`src/rtl/jpeg_seq_pkg.sv`:
```
`default_nettype none
// ============================================================================
//  Module      : jpeg_seq_pkg
//  Description : Shared types and defaults for the JPEG 8x8 block sequencer.
//                Optional macro JPEG_SEQ_PERF_CNT_EN uses sat_inc16 below.
//  Revision    : 1.0 - initial release
// ============================================================================
package jpeg_seq_pkg;

   // Sequencer states, fixed 3-bit encoding
   typedef enum logic [2:0] {
      ST_IDLE  = 3'd0,
      ST_LOAD  = 3'd1,
      ST_DCT   = 3'd2,
      ST_CAP   = 3'd3,
      ST_QUANT = 3'd4,
      ST_ZZ    = 3'd5,
      ST_HUFF  = 3'd6,
      ST_DONE  = 3'd7
   } seq_state_t;

   localparam int DCT_LATENCY_DEF   = 8;
   localparam int QUANT_LATENCY_DEF = 1;
   localparam int ROWS_DEF          = 8;
   localparam int PIXELS_DEF        = 64;

   // Increment that sticks at all-ones instead of wrapping
   function automatic logic [15:0] sat_inc16(input logic [15:0] value);
      return (value == 16'hFFFF) ? value : value + 16'd1;
   endfunction

endpackage
`default_nettype wire

```
`src/rtl/jpeg_block_sequencer_if.sv`:
```
`default_nettype none
// ============================================================================
//  Module      : jpeg_block_sequencer_if
//  Description : Host block handshake (start/busy/done) and serial pixel
//                handshake between the stream host and the block sequencer.
//  Revision    : 1.0 - initial release
// ============================================================================
interface jpeg_block_sequencer_if;
   logic blk_start;
   logic blk_is_luma;
   logic blk_bulk;
   logic blk_busy;
   logic blk_done;
   logic pix_valid;
   logic pix_ready;

   // Host side: requests blocks and supplies pixels
   modport master (
      output blk_start, blk_is_luma, blk_bulk, pix_valid,
      input  blk_busy, blk_done, pix_ready
   );

   // Sequencer side
   modport slave (
      input  blk_start, blk_is_luma, blk_bulk, pix_valid,
      output blk_busy, blk_done, pix_ready
   );
endinterface
`default_nettype wire

```
`src/rtl/jpeg_seq_row_timer.sv`:
```
`default_nettype none
// ============================================================================
//  Module      : jpeg_seq_row_timer
//  Description : Quantize row stepping. Holds each matrix row for
//                QUANT_LATENCY+1 cycles, strobes the zigzag row write in the
//                last hold cycle and flags the final row of the block.
//  Revision    : 1.0 - initial release
// ============================================================================
module jpeg_seq_row_timer
   import jpeg_seq_pkg::*;
#(
   parameter int QUANT_LATENCY = QUANT_LATENCY_DEF,
   parameter int ROWS          = ROWS_DEF
)(
   input  wire        clock,
   input  wire        reset_n,
   input  wire        start,               // next cycle is the first QUANT cycle
   input  wire        run,                 // current cycle is a QUANT cycle
   output logic [7:0] matrix_row,
   output logic       zigzag_input_enable,
   output logic       last_row              // final hold cycle of the final row
);

   localparam logic [2:0] HOLD_LAST = 3'(QUANT_LATENCY);
   localparam logic [7:0] ROW_LAST  = 8'(ROWS - 1);

   logic [2:0] r_hold_cnt;
   logic [2:0] w_hold_nxt;
   logic [7:0] w_row_nxt;
   logic       w_active_nxt;
   logic       w_row_end;

   assign w_row_end = run && (r_hold_cnt == HOLD_LAST);
   assign last_row  = w_row_end && (matrix_row == ROW_LAST);

   // Next hold/row position; the write strobe is registered from these
   always_comb begin
      w_hold_nxt   = 3'd0;
      w_row_nxt    = matrix_row;
      w_active_nxt = 1'b0;
      if (start) begin
         w_row_nxt    = 8'd0;
         w_active_nxt = 1'b1;
      end else if (run) begin
         if (w_row_end) begin
            w_row_nxt    = last_row ? 8'd0 : matrix_row + 8'd1;
            w_active_nxt = !last_row;
         end else begin
            w_hold_nxt   = r_hold_cnt + 3'd1;
            w_active_nxt = 1'b1;
         end
      end
   end

   // Row and hold counters with registered zigzag write strobe
   always_ff @(posedge clock or negedge reset_n) begin
      if (!reset_n) begin
         r_hold_cnt          <= 3'd0;
         matrix_row          <= 8'd0;
         zigzag_input_enable <= 1'b0;
      end else begin
         r_hold_cnt          <= w_hold_nxt;
         matrix_row          <= w_row_nxt;
         zigzag_input_enable <= w_active_nxt && (w_hold_nxt == HOLD_LAST);
      end
   end

endmodule
`default_nettype wire

```
`src/rtl/jpeg_block_sequencer.sv`:
```
`default_nettype none
// ============================================================================
//  Module      : jpeg_block_sequencer
//  Description : Walks one 8x8 block through load, DCT, capture, quantize,
//                zigzag and Huffman stages, driving the encoder strobes.
//                Optional macro JPEG_SEQ_PERF_CNT_EN adds perf_cycles and
//                perf_stall counters.
//  Revision    : 1.0 - initial release
// ============================================================================
module jpeg_block_sequencer
   import jpeg_seq_pkg::*;
#(
   parameter int DCT_LATENCY   = DCT_LATENCY_DEF,
   parameter int QUANT_LATENCY = QUANT_LATENCY_DEF,
   parameter int ROWS          = ROWS_DEF,
   parameter int PIXELS        = PIXELS_DEF
)(
   input  wire                   clock,
   input  wire                   reset_n,
   jpeg_block_sequencer_if.slave host,
   output logic                  input_enable,
   output logic                  input_1pix_enable,
   output logic                  dct_enable,
   output logic                  dct_end_enable,
   output logic [7:0]            matrix_row,
   output logic                  zigzag_input_enable,
   output logic                  zigag_enable,
   output logic                  Huffman_start,
   output logic                  is_luminance,
   input  wire                   huff_end
`ifdef JPEG_SEQ_PERF_CNT_EN
   ,
   output logic [15:0]           perf_cycles,
   output logic [15:0]           perf_stall
`endif
);

   localparam logic [6:0] PIX_LAST = 7'(PIXELS - 1);
   localparam logic [7:0] DCT_LAST = 8'(DCT_LATENCY - 1);

   seq_state_t r_state;
   seq_state_t w_state_nxt;
   logic       r_bulk;
   logic [6:0] r_pix_cnt;
   logic [7:0] r_dct_cnt;
   logic       r_busy;
   logic       r_done;
   logic       w_start_accept;
   logic       w_pix_ready;
   logic       w_pix_accept;
   logic       w_last_row;

   assign w_start_accept = (r_state == ST_IDLE) && host.blk_start;
   assign host.blk_busy  = r_busy;
   assign host.blk_done  = r_done;
   assign host.pix_ready = w_pix_ready;

   // Next-state decode plus the combinational serial pixel handshake
   always_comb begin
      w_state_nxt       = r_state;
      w_pix_ready       = (r_state == ST_LOAD) && !r_bulk;
      w_pix_accept      = w_pix_ready && host.pix_valid;
      input_1pix_enable = w_pix_accept;
      case (r_state)
         ST_IDLE:  if (host.blk_start) w_state_nxt = ST_LOAD;
         ST_LOAD: begin
            if (r_bulk)
               w_state_nxt = ST_DCT;
            else if (w_pix_accept && (r_pix_cnt == PIX_LAST))
               w_state_nxt = ST_DCT;
         end
         ST_DCT:   if (r_dct_cnt == DCT_LAST) w_state_nxt = ST_CAP;
         ST_CAP:   w_state_nxt = ST_QUANT;
         ST_QUANT: if (w_last_row) w_state_nxt = ST_ZZ;
         ST_ZZ:    w_state_nxt = ST_HUFF;
         // Huffman_start is high only in the entry cycle, which masks huff_end there
         ST_HUFF:  if (huff_end && !Huffman_start) w_state_nxt = ST_DONE;
         ST_DONE:  w_state_nxt = ST_IDLE;
         default:  w_state_nxt = ST_IDLE;
      endcase
   end

   // State register
   always_ff @(posedge clock or negedge reset_n) begin
      if (!reset_n) r_state <= ST_IDLE;
      else          r_state <= w_state_nxt;
   end

   // Serial pixel counter and DCT run-length counter
   always_ff @(posedge clock or negedge reset_n) begin
      if (!reset_n) begin
         r_pix_cnt <= 7'd0;
         r_dct_cnt <= 8'd0;
      end else begin
         if (w_pix_accept)
            r_pix_cnt <= (r_pix_cnt == PIX_LAST) ? 7'd0 : r_pix_cnt + 7'd1;
         if (r_state == ST_DCT)
            r_dct_cnt <= (r_dct_cnt == DCT_LAST) ? 8'd0 : r_dct_cnt + 8'd1;
      end
   end

   // Registered strobes, decoded from the state being entered
   always_ff @(posedge clock or negedge reset_n) begin
      if (!reset_n) begin
         r_busy         <= 1'b0;
         r_done         <= 1'b0;
         r_bulk         <= 1'b0;
         input_enable   <= 1'b0;
         dct_enable     <= 1'b0;
         dct_end_enable <= 1'b0;
         zigag_enable   <= 1'b0;
         Huffman_start  <= 1'b0;
         is_luminance   <= 1'b0;
      end else begin
         r_busy         <= (w_state_nxt != ST_IDLE);
         r_done         <= (w_state_nxt == ST_DONE);
         input_enable   <= w_start_accept && host.blk_bulk;
         dct_enable     <= (w_state_nxt == ST_DCT);
         dct_end_enable <= (w_state_nxt == ST_CAP);
         zigag_enable   <= (w_state_nxt == ST_ZZ);
         Huffman_start  <= (w_state_nxt == ST_HUFF) && (r_state != ST_HUFF);
         if (w_start_accept) begin
            is_luminance <= host.blk_is_luma;
            r_bulk       <= host.blk_bulk;
         end
      end
   end

   jpeg_seq_row_timer #(
      .QUANT_LATENCY (QUANT_LATENCY),
      .ROWS          (ROWS)
   ) u_row_timer (
      .clock               (clock),
      .reset_n             (reset_n),
      .start               (r_state == ST_CAP),
      .run                 (r_state == ST_QUANT),
      .matrix_row          (matrix_row),
      .zigzag_input_enable (zigzag_input_enable),
      .last_row            (w_last_row)
   );

`ifdef JPEG_SEQ_PERF_CNT_EN
   logic [15:0] r_cyc_cnt;
   logic [15:0] r_stall_cnt;

   // Busy-cycle and serial-stall counters, published when the block completes
   always_ff @(posedge clock or negedge reset_n) begin
      if (!reset_n) begin
         r_cyc_cnt   <= 16'd0;
         r_stall_cnt <= 16'd0;
         perf_cycles <= 16'd0;
         perf_stall  <= 16'd0;
      end else begin
         if (w_start_accept) begin
            r_cyc_cnt   <= 16'd0;
            r_stall_cnt <= 16'd0;
         end else begin
            if (r_state != ST_IDLE)
               r_cyc_cnt <= sat_inc16(r_cyc_cnt);
            if ((r_state == ST_LOAD) && !r_bulk && !host.pix_valid)
               r_stall_cnt <= sat_inc16(r_stall_cnt);
         end
         // The DONE cycle itself is a busy cycle, so it is included here
         if (r_state == ST_DONE) begin
            perf_cycles <= sat_inc16(r_cyc_cnt);
            perf_stall  <= r_stall_cnt;
         end
      end
   end
`endif

endmodule
`default_nettype wire

```
`src/flat_wrapper.sv`:
```
// flat-port wrapper written by rule: the top's interface ports become plain ports
module jpeg_block_sequencer_flat import jpeg_seq_pkg::*;
#(
   parameter int DCT_LATENCY   = DCT_LATENCY_DEF,
   parameter int QUANT_LATENCY = QUANT_LATENCY_DEF,
   parameter int ROWS          = ROWS_DEF,
   parameter int PIXELS        = PIXELS_DEF
)
  (clock, reset_n, input_enable, input_1pix_enable, dct_enable, dct_end_enable, matrix_row, zigzag_input_enable, zigag_enable, Huffman_start, is_luminance, huff_end, host_blk_start, host_blk_is_luma, host_blk_bulk, host_pix_valid, host_blk_busy, host_blk_done, host_pix_ready);
  jpeg_block_sequencer_if host_i ();
  input  wire clock;
  input  wire reset_n;
  output logic input_enable;
  output logic input_1pix_enable;
  output logic dct_enable;
  output logic dct_end_enable;
  output logic [7:0] matrix_row;
  output logic zigzag_input_enable;
  output logic zigag_enable;
  output logic Huffman_start;
  output logic is_luminance;
  input  wire huff_end;
  input wire logic [$bits(host_i.blk_start)-1:0] host_blk_start;
  input wire logic [$bits(host_i.blk_is_luma)-1:0] host_blk_is_luma;
  input wire logic [$bits(host_i.blk_bulk)-1:0] host_blk_bulk;
  input wire logic [$bits(host_i.pix_valid)-1:0] host_pix_valid;
  output wire logic [$bits(host_i.blk_busy)-1:0] host_blk_busy;
  output wire logic [$bits(host_i.blk_done)-1:0] host_blk_done;
  output wire logic [$bits(host_i.pix_ready)-1:0] host_pix_ready;
  assign host_i.blk_start = host_blk_start;
  assign host_i.blk_is_luma = host_blk_is_luma;
  assign host_i.blk_bulk = host_blk_bulk;
  assign host_i.pix_valid = host_pix_valid;
  assign host_blk_busy = host_i.blk_busy;
  assign host_blk_done = host_i.blk_done;
  assign host_pix_ready = host_i.pix_ready;
  jpeg_block_sequencer #(.DCT_LATENCY(DCT_LATENCY), .QUANT_LATENCY(QUANT_LATENCY), .ROWS(ROWS), .PIXELS(PIXELS)) u_core (.clock(clock), .reset_n(reset_n), .host(host_i), .input_enable(input_enable), .input_1pix_enable(input_1pix_enable), .dct_enable(dct_enable), .dct_end_enable(dct_end_enable), .matrix_row(matrix_row), .zigzag_input_enable(zigzag_input_enable), .zigag_enable(zigag_enable), .Huffman_start(Huffman_start), .is_luminance(is_luminance), .huff_end(huff_end));
endmodule
```
`config.mk`:
```
export PLATFORM = ihp-sg13g2
export DESIGN_NAME = jpeg_block_sequencer_flat
export DESIGN_NICKNAME = d
export VERILOG_FILES = /design/src/rtl/jpeg_seq_pkg.sv /design/src/rtl/jpeg_block_sequencer_if.sv /design/src/rtl/jpeg_seq_row_timer.sv /design/src/rtl/jpeg_block_sequencer.sv /design/src/flat_wrapper.sv
export SDC_FILE = /design/constraint.sdc
export NUM_CORES = 1
export LEC_CHECK = 0
export BUFFER_PORTS_ARGS = -buffer_cell sg13g2_buf_2
export CORE_MARGIN = 25
export CORE_UTILIZATION = 56
export CTS_CLUSTER_SIZE = 4
export DETAILED_ROUTE_END_ITERATION = 8
export GPL_ROUTABILITY_DRIVEN = 0
export HOLD_SLACK_MARGIN = 0.12
export PLACE_DENSITY = 0.82
export REMOVE_ABC_BUFFERS = 1
export SETUP_SLACK_MARGIN = 0.1
export SLEW_MARGIN = 20
export SYNTH_ARGS = -nofsm -noshare
export SYNTH_HDL_FRONTEND = slang
export SYNTH_HIERARCHICAL = 1
export SYNTH_SLANG_ARGS = --single-unit
```
`constraint.sdc`:
```
create_clock -name clock -period 2.25 [get_ports clock]
set_clock_uncertainty 0.1 [all_clocks]
set_input_delay 0.1125 -clock clock [delete_from_list [all_inputs] [get_ports clock]]
set_output_delay 0.1125 -clock clock [all_outputs]
set_load 0.005 [all_outputs]
```
After elaboration in Yosys (flattened, before gate mapping). Cells that the tools add are included.

Register bits after elaboration: 39. Bits of input ports: 7. Output and inout port bits: 19. Logic and storage cells: 74.

$add $sub $neg: 4. Equality and inequality tests: 18. Muxes and demuxes: 19. Reductions and logical operators: 18.

Operator list (count): $mux 8 (5); $mux 3 (9); $pmux 3 s8 (1); $eq 3x3->1 const B (7); $add 8x1->8 const B (2); $eq 8x3->1 const B (2); $eq 3x2->1 const B (4); $logic_and 1x1->1 (10); $eq 3x1->1 const B (3); $add 7x1->7 const B (1); $eq 7x6->1 const B (1); $mux 7 (1); $reduce_bool 2->1 (2); $add 3x1->3 const B (1); $logic_not 1->1 (3); $logic_not 3->1 (1); $mux 1 (3); $ne 3x3->1 const B (1); $reduce_bool 3->1 (1); $reduce_and 2->1 (1).

Depth between registers and ports, before layout. Gate-level depths: netlist of run 1.

Depth in word-level cells: 9. Gate-level depth with buffers: 8. Gate-level depth less buffers: 8.

Hierarchy. Netlist of run 1, hierarchy kept.

By module, submodules not included: jpeg_block_sequencer (instances 1, cells an instance 102, area each 2139.2 um^2, seq. area each 1322.7 um^2); jpeg_seq_row_timer (instances 1, cells an instance 59, area each 1046.9 um^2, seq. area each 587.9 um^2).

Worst setup path before layout of run 1. Ideal clock, no wire load.

Path kind: reg-to-reg. Start: register u_core.r_state[1]. End: register u_core.dct_enable. Setup time: 0.118 ns. Arrival: 1.153 ns. Data required time: 2.032 ns. Path slack: 0.880 ns. Cell stages (with the launch flop): 9. Buffers on the path: 0. Clock period less this slack: 1.370 ns. Cells stage by stage: dfrbpq_1 nor2_1 and2_1 nand2b_1 nor3_1 and2_1 a21o_1 a221oi_1 and3_1.

Elaborated cells between the ends (all ways): 21. Those cells by class: eq/ne (8); mux (7); reduce/logical (6).

RTL lines: start: declaration (line jpeg_block_sequencer.sv:41) `seq_state_t r_state;`; start signal: assignment (line jpeg_block_sequencer.sv:86) `else r_state <= w_state_nxt;`; $eq 3x3->1 (line jpeg_block_sequencer.sv:136) `.run (r_state == ST_QUANT),`; $logic_and 1x1->1 (line jpeg_seq_row_timer.sv:33) `assign w_row_end = run && (r_hold_cnt == HOLD_LAST);`; $logic_and 1x1->1 (line jpeg_seq_row_timer.sv:34) `assign last_row = w_row_end && (matrix_row == ROW_LAST);`; named net u_core.w_last_row (line jpeg_block_sequencer.sv:51) `logic w_last_row;`; $mux 3 (line jpeg_block_sequencer.sv:74) `ST_QUANT: if (w_last_row) w_state_nxt = ST_ZZ;`; $pmux 3 s8 (line jpeg_block_sequencer.sv:64) `case (r_state)`; $eq 3x2->1 (line jpeg_block_sequencer.sv:118) `dct_enable <= (w_state_nxt == ST_DCT);`; end signal: assignment (line jpeg_block_sequencer.sv:118); end: declaration (line jpeg_block_sequencer.sv:23) `output logic dct_enable,`.

The timed path passes the listed nets, and every way through them passes these cells. A chain may end at the register's enable or synchronous reset.

Worst setup path in the final report of run 1.
Start: register u_core.r_state[0]. End: register u_core.dct_enable.

Same word-level chain as after synthesis.

==> results of run 1 <==
-- path summary, 6_finish.rpt --
kind	startpoint	to	slack (ns)	depth (start not counted)
worst max-delay path	u_core/r_state[0]	u_core/dct_enable	0.60	8
worst min-delay path	host_blk_start	u_core/r_bulk	0.15	4
max in group asynchronous	reset_n	u_core/u_row_timer/r_hold_cnt[1]	1.19	4
worst min register to register	u_core/Huffman_start	u_core/host.blk_done	0.17	1
min in group asynchronous	reset_n	u_core/r_dct_cnt[0]	0.33	2
worst max register to register	u_core/r_state[0]	u_core/dct_enable	0.60	8
-- registers in the layout (all words and copies together), names as in the netlist --
name	flops
u_core/r_state	3
u_core/r_pix_cnt	7
u_core/u_row_timer/r_hold_cnt	3
u_core/u_row_timer/zigzag_input_enable	1
u_core/dct_enable	1
u_core/host.blk_done	1
u_core/r_dct_cnt	8
u_core/zigag_enable	1
u_core/input_enable	1
u_core/is_luminance	1
u_core/r_bulk	1
u_core/u_row_timer/matrix_row	8
u_core/host.blk_busy	1
u_core/dct_end_enable	1
u_core/Huffman_start	1
-- cell families (layout without fill, tap and decap cells) --
family	after synthesis	count (layout)	share of synthesized area (%)
simple gates	85	85	24.1
mux	2	2	1.14
xor+xnor	22	22	10.0
buf+inv	5	53	2.11
compound gates	8	8	2.68
flops	39	39	60.0
-- through the flow --
| stage | utilization (%) | instance area [um^2] |
|---|---|---|
| after floorplan | - | 3140 |
| after global placement | 63.7 | 3430 |
| after detailed placement | 63.7 | 3430 |
| after CTS | 68.0 | 3660 |
| after global routing | 68.0 | 3660 |
| final | 68.0 | 3660 |
-- repair_timing --
action,in CTS,in global routing
endpoints found under the hold margin,10,0
setup buffers,0,0
hold buffers,6,0
resized for setup,0,0
-- worst min-delay path: cells and delay by family --
family | cells | cell delay, ns
and+or+nand+nor | 2 | 0.20
buffers and inverters | 1 | 0.06
AOI/OAI and AO/OA | 1 | 0.07
-- cell type report --
class	instances	share of cell area, %
Sequential cell	39	52.2
Multi-Input combinational cell	117	33.0
Timing Repair Buffer	39	10.5
Clock buffer	9	3.57
Inverter	4	0.595
Clock inverter	1	0.149
-- cell usage after synthesis --
master     n  share of area, %
nand2b_1   7               2.0
buf_16     1               1.4
o21ai_1    2              0.57
and3_1     2              0.80
or4_1      2              0.91
nor4_2     1              0.68
nand3_1    7               2.0
inv_1      4              0.68
nor3_2     1              0.51
mux2_1     2               1.1
and2_1     7               2.0
dfrbpq_1  39                60
a21o_1     2              0.80
nand4_1    6               2.1
a221oi_1   1              0.46
a21oi_1    3              0.85
nand2b_2   1              0.46
nor2_1    22               5.0
nor2b_1    5               1.4
xor2_1     6               2.7
nand2_1   15               3.4
xnor2_1   16               7.3
nor3_1     4               1.1
nor4_1     5               1.7
-- where the power goes --
part | total, uW | switching, uW | internal (uW)
registers | 1190 | 72.3 | 1120
clock network | 294 | 146 | 148
logic | 299 | 160 | 139
total | 1780 | 379 | 1400
-- layer usage --
metal,global-route usage [%],vias up,routed length (um)
Metal5,0,-,0
Metal4,0,0,121
Metal3,6.63,28,2040
Metal2,12.9,582,2870
Metal1,-,668,-
==> impl_metrics.json, run 1 <==
{
  "status": "finished clean",
  "holdWs_ns": 0.153,
  "slowest_stage": "dfrbpq_1",
  "start_util_pct": 59.2,
  "drv_fanout": 0,
  "overflow": 0,
  "hold_path.class": "in -> reg",
  "nets": 217,
  "cp_cell_sequence": "nor2_1 -> and2_1 -> nand2b_1 -> nor3_1 -> and2_1 -> a21o_1 -> a221oi_1 -> and3_1",
  "worstPathArrival_ns": 1.67,
  "final_hold_viol_count": 0,
  "cts_tree": "done",
  "maxSlewHeadroom_pct": 89.0,
  "cp_common_cell": "and2_1",
  "grt_first_pass_wirelength_mm": 8.30,
  "drv_slew": 0,
  "yosysSeqAreaShare_pct": 60.0,
  "first_pass_iters": 4,
  "viasPerCell": 6.11,
  "syn_avg_cell_area_um2": 19.8,
  "finalNonFillerCells": 209,
  "clkTransAtPathRegs_ns": 0.04,
  "cts.htree.levels": 3,
  "setup_violations": 0,
  "tightestPinTransition_ns": 0.276,
  "synthCells": 161,
  "dp_hpwl_mm": 3.86,
  "grt_start_max_net_pins": 9,
  "vias": 1278,
  "drc": 0,
  "ant_nets": 0,
  "cts-root-buf": "buf_4",
  "dpl.cell_count": 193,
  "seq_area_mm2": 0.00191,
  "clock_path_buffers": 2,
  "crit_type": "reg -> reg",
  "cts_sinks": 39,
  "required_ns": 2.27,
  "grt_pass1_vias": 1317,
  "grt_use_total_pct": 4.69,
  "dieArea_mm2": 0.0157,
  "area_growth_pct": 14.9,
  "mostFrequentLayoutCell": "dfrbpq_1",
  "totalWireLength_mm": 5.03,
  "endpoint_kind": "flip-flop",
  "rsz0062_at_grt": "no",
  "dieHeight_um": 125,
  "start_kind": "flip-flop",
  "ys_types": 24,
  "portBuffers": 25,
  "core-area_mm2": 0.00538,
  "multi_input_area_mm2": 0.00121,
  "drv_cap": 0,
  "cpPeakStageDelay_ns": 0.23,
  "ys_ff_latch": 39,
  "power_density_mw_per_mm2": 487,
  "pin_count": 26,
  "worst-path-max-fanout": 6,
  "crit_buf_inv": 0,
  "pre_cts_ws_ns": 0.613,
  "avgRoutedWirePerCell_um": 24.0,
  "antenna_found_initial": 0,
  "synth_area_mm2": 0.00319,
  "fin_crit_ns": 1.65,
  "die_w_um": 125,
  "p_leak_uw": 0.130,
  "taps": 0,
  "fmax_ghz": 0.606,
  "clock_latency_ns": 0.22,
  "final_layout_size_suffix_gt1_share_pct": 17.7,
  "yosysWarnings": 5,
  "n_antenna_cell": 0,
  "fp-row-count": 19,
  "layout_common_cells": "dfrbpq_1, buf_2, nor2_1",
  "irDropWorstVdd_mv": 2.90,
  "total_power_uw": 1780,
  "drt_iter0_markers": 62,
  "setup_tns_ns": 0,
  "numCtsBuffers": 9,
  "cpLargestDelayFamily": "simple AND/OR/NAND/NOR gates",
  "finalCritPeriodShare_pct": 73.4,
  "fillCellCount": 240,
  "setup_ws_ns": 0.599
}
No activity file was read; power rests on OpenSTA's default activity.
==> inputs of run 2 (changes only) <==
--- a/config.mk
+++ b/config.mk
@@ -7,12 +7,12 @@
 export LEC_CHECK = 0
 export BUFFER_PORTS_ARGS = -buffer_cell sg13g2_buf_2
 export CORE_MARGIN = 25
-export CORE_UTILIZATION = 56
+export CORE_UTILIZATION = 50
 export CTS_CLUSTER_SIZE = 4
 export DETAILED_ROUTE_END_ITERATION = 8
 export GPL_ROUTABILITY_DRIVEN = 0
 export HOLD_SLACK_MARGIN = 0.12
-export PLACE_DENSITY = 0.82
+export PLACE_DENSITY = 0.77
 export REMOVE_ABC_BUFFERS = 1
 export SETUP_SLACK_MARGIN = 0.1
 export SLEW_MARGIN = 20
==> constraint.sdc (replaced) <==
create_clock -name clock -period 1.33 [get_ports clock]
set_clock_uncertainty 0.1 [all_clocks]
set_input_delay 0.0665 -clock clock [delete_from_list [all_inputs] [get_ports clock]]
set_output_delay 0.0665 -clock clock [all_outputs]
set_load 0.005 [all_outputs]
==> run 2 against run 1 <==
Effect of this change:
- highest routed layer unchanged
- utilization fell by 3.0 points
- design area rose by 6.4%
- power rose by 77%
- via count rose by 7.3%
- non-clock buffer count rose by 20
- first-iteration DRC count rose by 56%
- die area rose by 7.1%
- hold slack improved by 0.023 ns
- critical endpoint is now u_core/r_state[0]
- clock power rose by 70%
- combinational power rose by 120%
- sequential share of layout area fell by 3.0 points
- sequential power rose by 69%
==> impl_metrics.json, run 2 (synthesized netlist as in run 1, its figures left out) <==
{
  "status": "finished clean",
  "p_leak_uw": 0.155,
  "hold_start": "u_core/r_pix_cnt[6]",
  "holdWs_ns": 0.175,
  "core-area_mm2": 0.00599,
  "fillCellCount": 287,
  "drc": 0,
  "clkTransAtPathRegs_ns": 0.04,
  "grt_start_max_net_pins": 9,
  "required_ns": 1.33,
  "rsz0062_at_grt": "yes",
  "overflow": 0,
  "maxSlewHeadroom_pct": 86.9,
  "r2r-start": "u_core/r_state[1]",
  "irDropWorstVdd_mv": 4.97,
  "nets": 237,
  "dieHeight_um": 130,
  "cts.htree.levels": 3,
  "taps": 0,
  "dieArea_mm2": 0.0169,
  "drt_iter0_markers": 97,
  "totalWireLength_mm": 5.50,
  "endpoint_kind": "flip-flop",
  "crit_type": "reg -> reg",
  "total_power_uw": 3150,
  "final_hold_viol_count": 0,
  "setup_tns_ns": 0,
  "min_to": "u_core/r_pix_cnt[6]",
  "vias": 1371,
  "wl_metal2_mm": 3.18,
  "fin_crit_ns": 1.22,
  "dp_hpwl_mm": 3.90,
  "cts_tree": "done",
  "hold_depth": 1,
  "n_antenna_cell": 0,
  "fmax_ghz": 0.817,
  "worst-path-max-fanout": 3,
  "post_dp_cell_area_mm2": 0.00348,
  "drv_slew": 0,
  "reg_top3": "u_core/r_dct_cnt: 8 flops, u_core/u_row_timer/matrix_row: 8 flops, u_core/r_pix_cnt: 7 flops",
  "cts_sinks": 39,
  "avgRoutedWirePerCell_um": 24.0,
  "power_density_mw_per_mm2": 810,
  "drv_cap": 0,
  "wl_metal4_um": 123,
  "start_util_pct": 53.2,
  "clock_path_buffers": 2,
  "area_growth_pct": 22.2,
  "rrSetupSlack_ns": 0.11,
  "metal3_length_mm": 2.20,
  "ant_nets": 0,
  "drv_fanout": 0,
  "setup_violations": 0,
  "cts-root-buf": "buf_4",
  "antenna_found_initial": 0,
  "fp-row-count": 20,
  "mostFrequentLayoutCell": "dfrbpq_1",
  "clock_latency_ns": 0.22,
  "finalCritPeriodShare_pct": 92.0,
  "r2r_end": "u_core/r_state[0]",
  "hold_path.class": "reg -> reg",
  "grt_use_total_pct": 4.49,
  "final_layout_size_suffix_gt1_share_pct": 24.0,
  "grt_first_pass_wirelength_mm": 8.68,
  "viasPerCell": 5.99,
  "post-route-util_pct": 65.0,
  "worstPathArrival_ns": 1.23,
  "numCtsBuffers": 9,
  "grt_pass1_vias": 1410,
  "first_pass_iters": 4,
  "layout_common_cells": "dfrbpq_1, buf_2, nor2_1",
  "reg2regPathDepth": 9,
  "pin_count": 26,
  "die_w_um": 130,
  "start_kind": "flip-flop",
  "tightestPinTransition_ns": 0.329,
  "stdcell_area_mm2": 0.00389,
  "portBuffers": 25
}
[run 2: cell types whose count changed in the layout (fill, tap and decap cells not counted), sizes merged]
cell	before	now
buf	42	60
dlygate4sd3	6	8
[run 2: what timing repair did]
action / in CTS / in global routing
setup endpoints to repair: 10 / 16
pin swaps: 6 / 5
setup buffers: 5 / 5
hold buffers: 8 / 0
endpoints found under the hold margin: 20 / 0
resized for setup: 7 / 8
[run 2: how the worst max path moves through the flow]
stage,slack (ns),to,startpoint
after global routing,0.04,input_1pix_enable,u_core/r_state[0]
after detailed placement,0.04,u_core/dct_enable,u_core/r_state[0]
after floorplan,-0.04,u_core/dct_enable,u_core/r_state[1]
final,0.11,u_core/r_state[0],u_core/r_state[1]
after CTS,0.11,u_core/r_state[0],u_core/r_state[0]
after global placement,0.13,u_core/dct_enable,u_core/r_state[0]
[run 2: per-stage QoR]
stage | std cells | setup WS, ns
global placement | 201 | 0.128
CTS | 224 | 0.106
global route | 229 | 0.0368
detailed placement | 201 | 0.0436
finish | 229 | 0.106
floorplan | 160 | -0.0428
[run 2: cell type report]
type / count / area, um^2 / area share, %
inverter: 4 / 21.8 / 0.559
sequential: 39 / 1920 / 49.3
timing repair buffer: 59 / 557 / 14.3
multi-input combinational: 117 / 1260 / 32.4
clock buffer: 9 / 131 / 3.36
clock inverter: 1 / 5.44 / 0.140
[run 2: critical path: stages, from the launching register on]
cell	delay (ns)
dfrbpq_2	0.20
nor2_2	0.03
and2_2	0.09
nand2b_1	0.06
nor3_2	0.04
and2_1	0.08
a21o_1	0.12
a221oi_1	0.22
buf_1	0.12
nand2_1	0.06
[run 2: per-layer routing]
metal | GRT usage, % | vias up | share of wire [%]
Metal1 | - | 716 | -
Metal4 | 0.106 | 0 | 2.2
Metal5 | 0 | - | 0
Metal3 | 6.80 | 24 | 40
Metal2 | 11.6 | 631 | 58
[run 2: power breakdown]
group	switching, uW	internal, uW
Combinational	329	317
Sequential	110	1900
Clock	249	250
==> inputs of run 3 (changes only) <==
--- a/config.mk
+++ b/config.mk
@@ -18,5 +18,4 @@
 export SLEW_MARGIN = 20
 export SYNTH_ARGS = -nofsm -noshare
 export SYNTH_HDL_FRONTEND = slang
-export SYNTH_HIERARCHICAL = 1
 export SYNTH_SLANG_ARGS = --single-unit
==> run 3 against run 2 <==
Effect of this change:
- global-route usage is 0.075 points higher
- die area is 1.9% lower
- maximum frequency is 6.7% higher
- sequential share of layout area is 3.2 points higher
- largest cell class unchanged
- highest routed layer unchanged
==> impl_metrics.json, run 3 <==
{
  "holdWs_ns": 0.182,
  "avgRoutedWirePerCell_um": 24.6,
  "rsz0062_at_grt": "yes",
  "start_util_pct": 52.6,
  "critPathLaunch": "u_core.u_row_timer.r_hold_cnt[0]",
  "endpoint_kind": "flip-flop",
  "seq_area_mm2": 0.00191,
  "fillCellCount": 297,
  "stdcell_area_mm2": 0.00365,
  "grt_pass1_vias": 1255,
  "totalWireLength_mm": 5.08,
  "status": "finished clean",
  "synthCells": 156,
  "irDropWorstVdd_mv": 4.37,
  "pin_count": 26,
  "area_growth_pct": 18.0,
  "cts.htree.levels": 3,
  "pwr-share-clk_pct": 16.0,
  "drv_fanout": 0,
  "setup_violations": 0,
  "hold_start": "u_core.r_dct_cnt[0]",
  "final_layout_size_suffix_gt1_share_pct": 21.3,
  "ys_types": 26,
  "ant_nets": 0,
  "power_density_mw_per_mm2": 850,
  "grt_use_total_pct": 4.57,
  "finalCritPeriodShare_pct": 86.3,
  "worst-path-max-fanout": 7,
  "setup_tns_ns": 0,
  "swShare_pct": 20.7,
  "multi_input_area_mm2": 0.00115,
  "fin_crit_ns": 1.15,
  "dp_hpwl_mm": 3.89,
  "required_ns": 1.32,
  "fmax_ghz": 0.872,
  "overflow": 0,
  "taps": 0,
  "clkTransAtPathRegs_ns": 0.04,
  "synth_top_area_cell": "dfrbpq_1",
  "post_dp_cell_area_mm2": 0.00338,
  "numCtsBuffers": 9,
  "drv_cap": 0,
  "fp-row-count": 20,
  "core-area_mm2": 0.00588,
  "clock_path_buffers": 2,
  "viasPerCell": 5.91,
  "nets": 215,
  "hold_path.class": "reg -> reg",
  "cts_tree": "done",
  "yosysMostFrequentCell": "dfrbpq_1",
  "routed.top_layer": "Metal4",
  "syn_avg_cell_area_um2": 19.8,
  "vias": 1223,
  "tightestPinTransition_ns": 0.326,
  "dieArea_mm2": 0.0165,
  "wl_metal2_mm": 3.03,
  "yosysSeqAreaShare_pct": 61.8,
  "synth.top_cell.area_share_pct": 61.8,
  "synth_area_leaders": "dfrbpq_1, xnor2_1, nor2_1",
  "combinationalPowerShare_pct": 16.8,
  "cts_sinks": 39,
  "portBuffers": 25,
  "drv_slew": 0,
  "wl_metal4_um": 78,
  "p_leak_uw": 0.159,
  "antenna_found_initial": 0,
  "drc": 0,
  "dieHeight_um": 129,
  "grt_start_max_net_pins": 9,
  "pwr-share-seq_pct": 67.2,
  "cts-root-buf": "buf_4",
  "n_antenna_cell": 0,
  "final_hold_viol_count": 0,
  "layout_common_cells": "dfrbpq_1, buf_2, nor2_1",
  "power.internal_uw": 2460,
  "r2r-start": "u_core.u_row_timer.r_hold_cnt[0]",
  "die_w_um": 129,
  "p_sw_uw": 641,
  "total_power_uw": 3100,
  "metal3_length_mm": 1.98,
  "crit_type": "reg -> reg",
  "worstPathArrival_ns": 1.14,
  "synthTopCellsByCount": "dfrbpq_1, nor2_1, nand2_1",
  "reg_top3": "u_core.r_dct_cnt: 8 flops, u_core.u_row_timer.matrix_row: 8 flops, u_core.r_pix_cnt: 7 flops",
  "ys_ff_latch": 39,
  "ys.flop_type": "dfrbpq_1",
  "start_kind": "flip-flop",
  "first_pass_iters": 4,
  "drt_iter0_markers": 64,
  "maxSlewHeadroom_pct": 87.0,
  "mostFrequentLayoutCell": "dfrbpq_1",
  "grt_first_pass_wirelength_mm": 7.95,
  "yosysWarnings": 1,
  "clock_latency_ns": 0.22,
  "synth_area_mm2": 0.00309
}
run 3: final timing paths:
path	to	slack (ns)	cells after the start
hold / removal	u_core.r_dct_cnt[0]	0.18	1
hold reg to reg	u_core.r_dct_cnt[0]	0.18	1
min in group asynchronous	u_core.r_state[0]	0.34	2
setup reg to reg	u_core.u_row_timer.matrix_row[5]	0.18	5
setup / recovery	u_core.u_row_timer.matrix_row[5]	0.18	5
max in group asynchronous	u_core.u_row_timer.matrix_row[3]	0.40	4
run 3: kinds of logic after synthesis:
kind of cell / Yosys count / synth area share [%]
compound gates: 5 / 1.47
flops: 39 / 61.8
buf+inv: 9 / 1.64
simple gates: 78 / 23.0
xor+xnor: 22 / 10.3
mux: 3 / 1.76
run 3: what timing repair did:
| action | 4_1_cts | 5_1_grt |
|---|---|---|
| hold endpoints to repair | 13 | 0 |
| resized for setup | 0 | 3 |
| setup endpoints to repair | 0 | 8 |
| hold buffers | 6 | 0 |
| setup buffers | 0 | 1 |
run 3: per-stage QoR:
step | worst slack, ns | std cells | utilization [%]
after CTS | 0.139 | 206 | 61.5
after global placement | 0.153 | 190 | 57.6
after global routing | 0.0952 | 207 | 62.0
final | 0.183 | 207 | 62.0
after floorplan | 0.107 | 155 | -
after detailed placement | 0.168 | 190 | 57.6
run 3: metal layers:
layer / up-vias / global-route usage [%]
Metal2: 547 / 12.7
Metal1: 652 / -
Metal5: - / 0
Metal4: 0 / 0
Metal3: 24 / 6.36
run 3: power groups by stage:
stage | Combinational [uW] | Clock [uW] | Sequential, uW
detailed placement | 510 | 0 | 2100
floorplan | 297 | 0 | 2080
global route | 584 | 557 | 2110
global placement | 497 | 0 | 2080
finish | 522 | 495 | 2080
CTS | 524 | 510 | 2080
run 3: critical path, stage by stage, from the launching register on:
cell	delay [ns]
dfrbpq_1	0.24
and2_1	0.13
nand4_1	0.13
or2_1	0.18
or3_1	0.16
a21oi_1	0.08
run 3: area by class of cell:
class	instances	share of cell area (%)
flip-flops and latches	39	52.4
multi-input cells	108	31.4
clock buffers	9	3.58
inverters	8	1.19
repair buffers	42	11.2
clock inverters	1	0.149
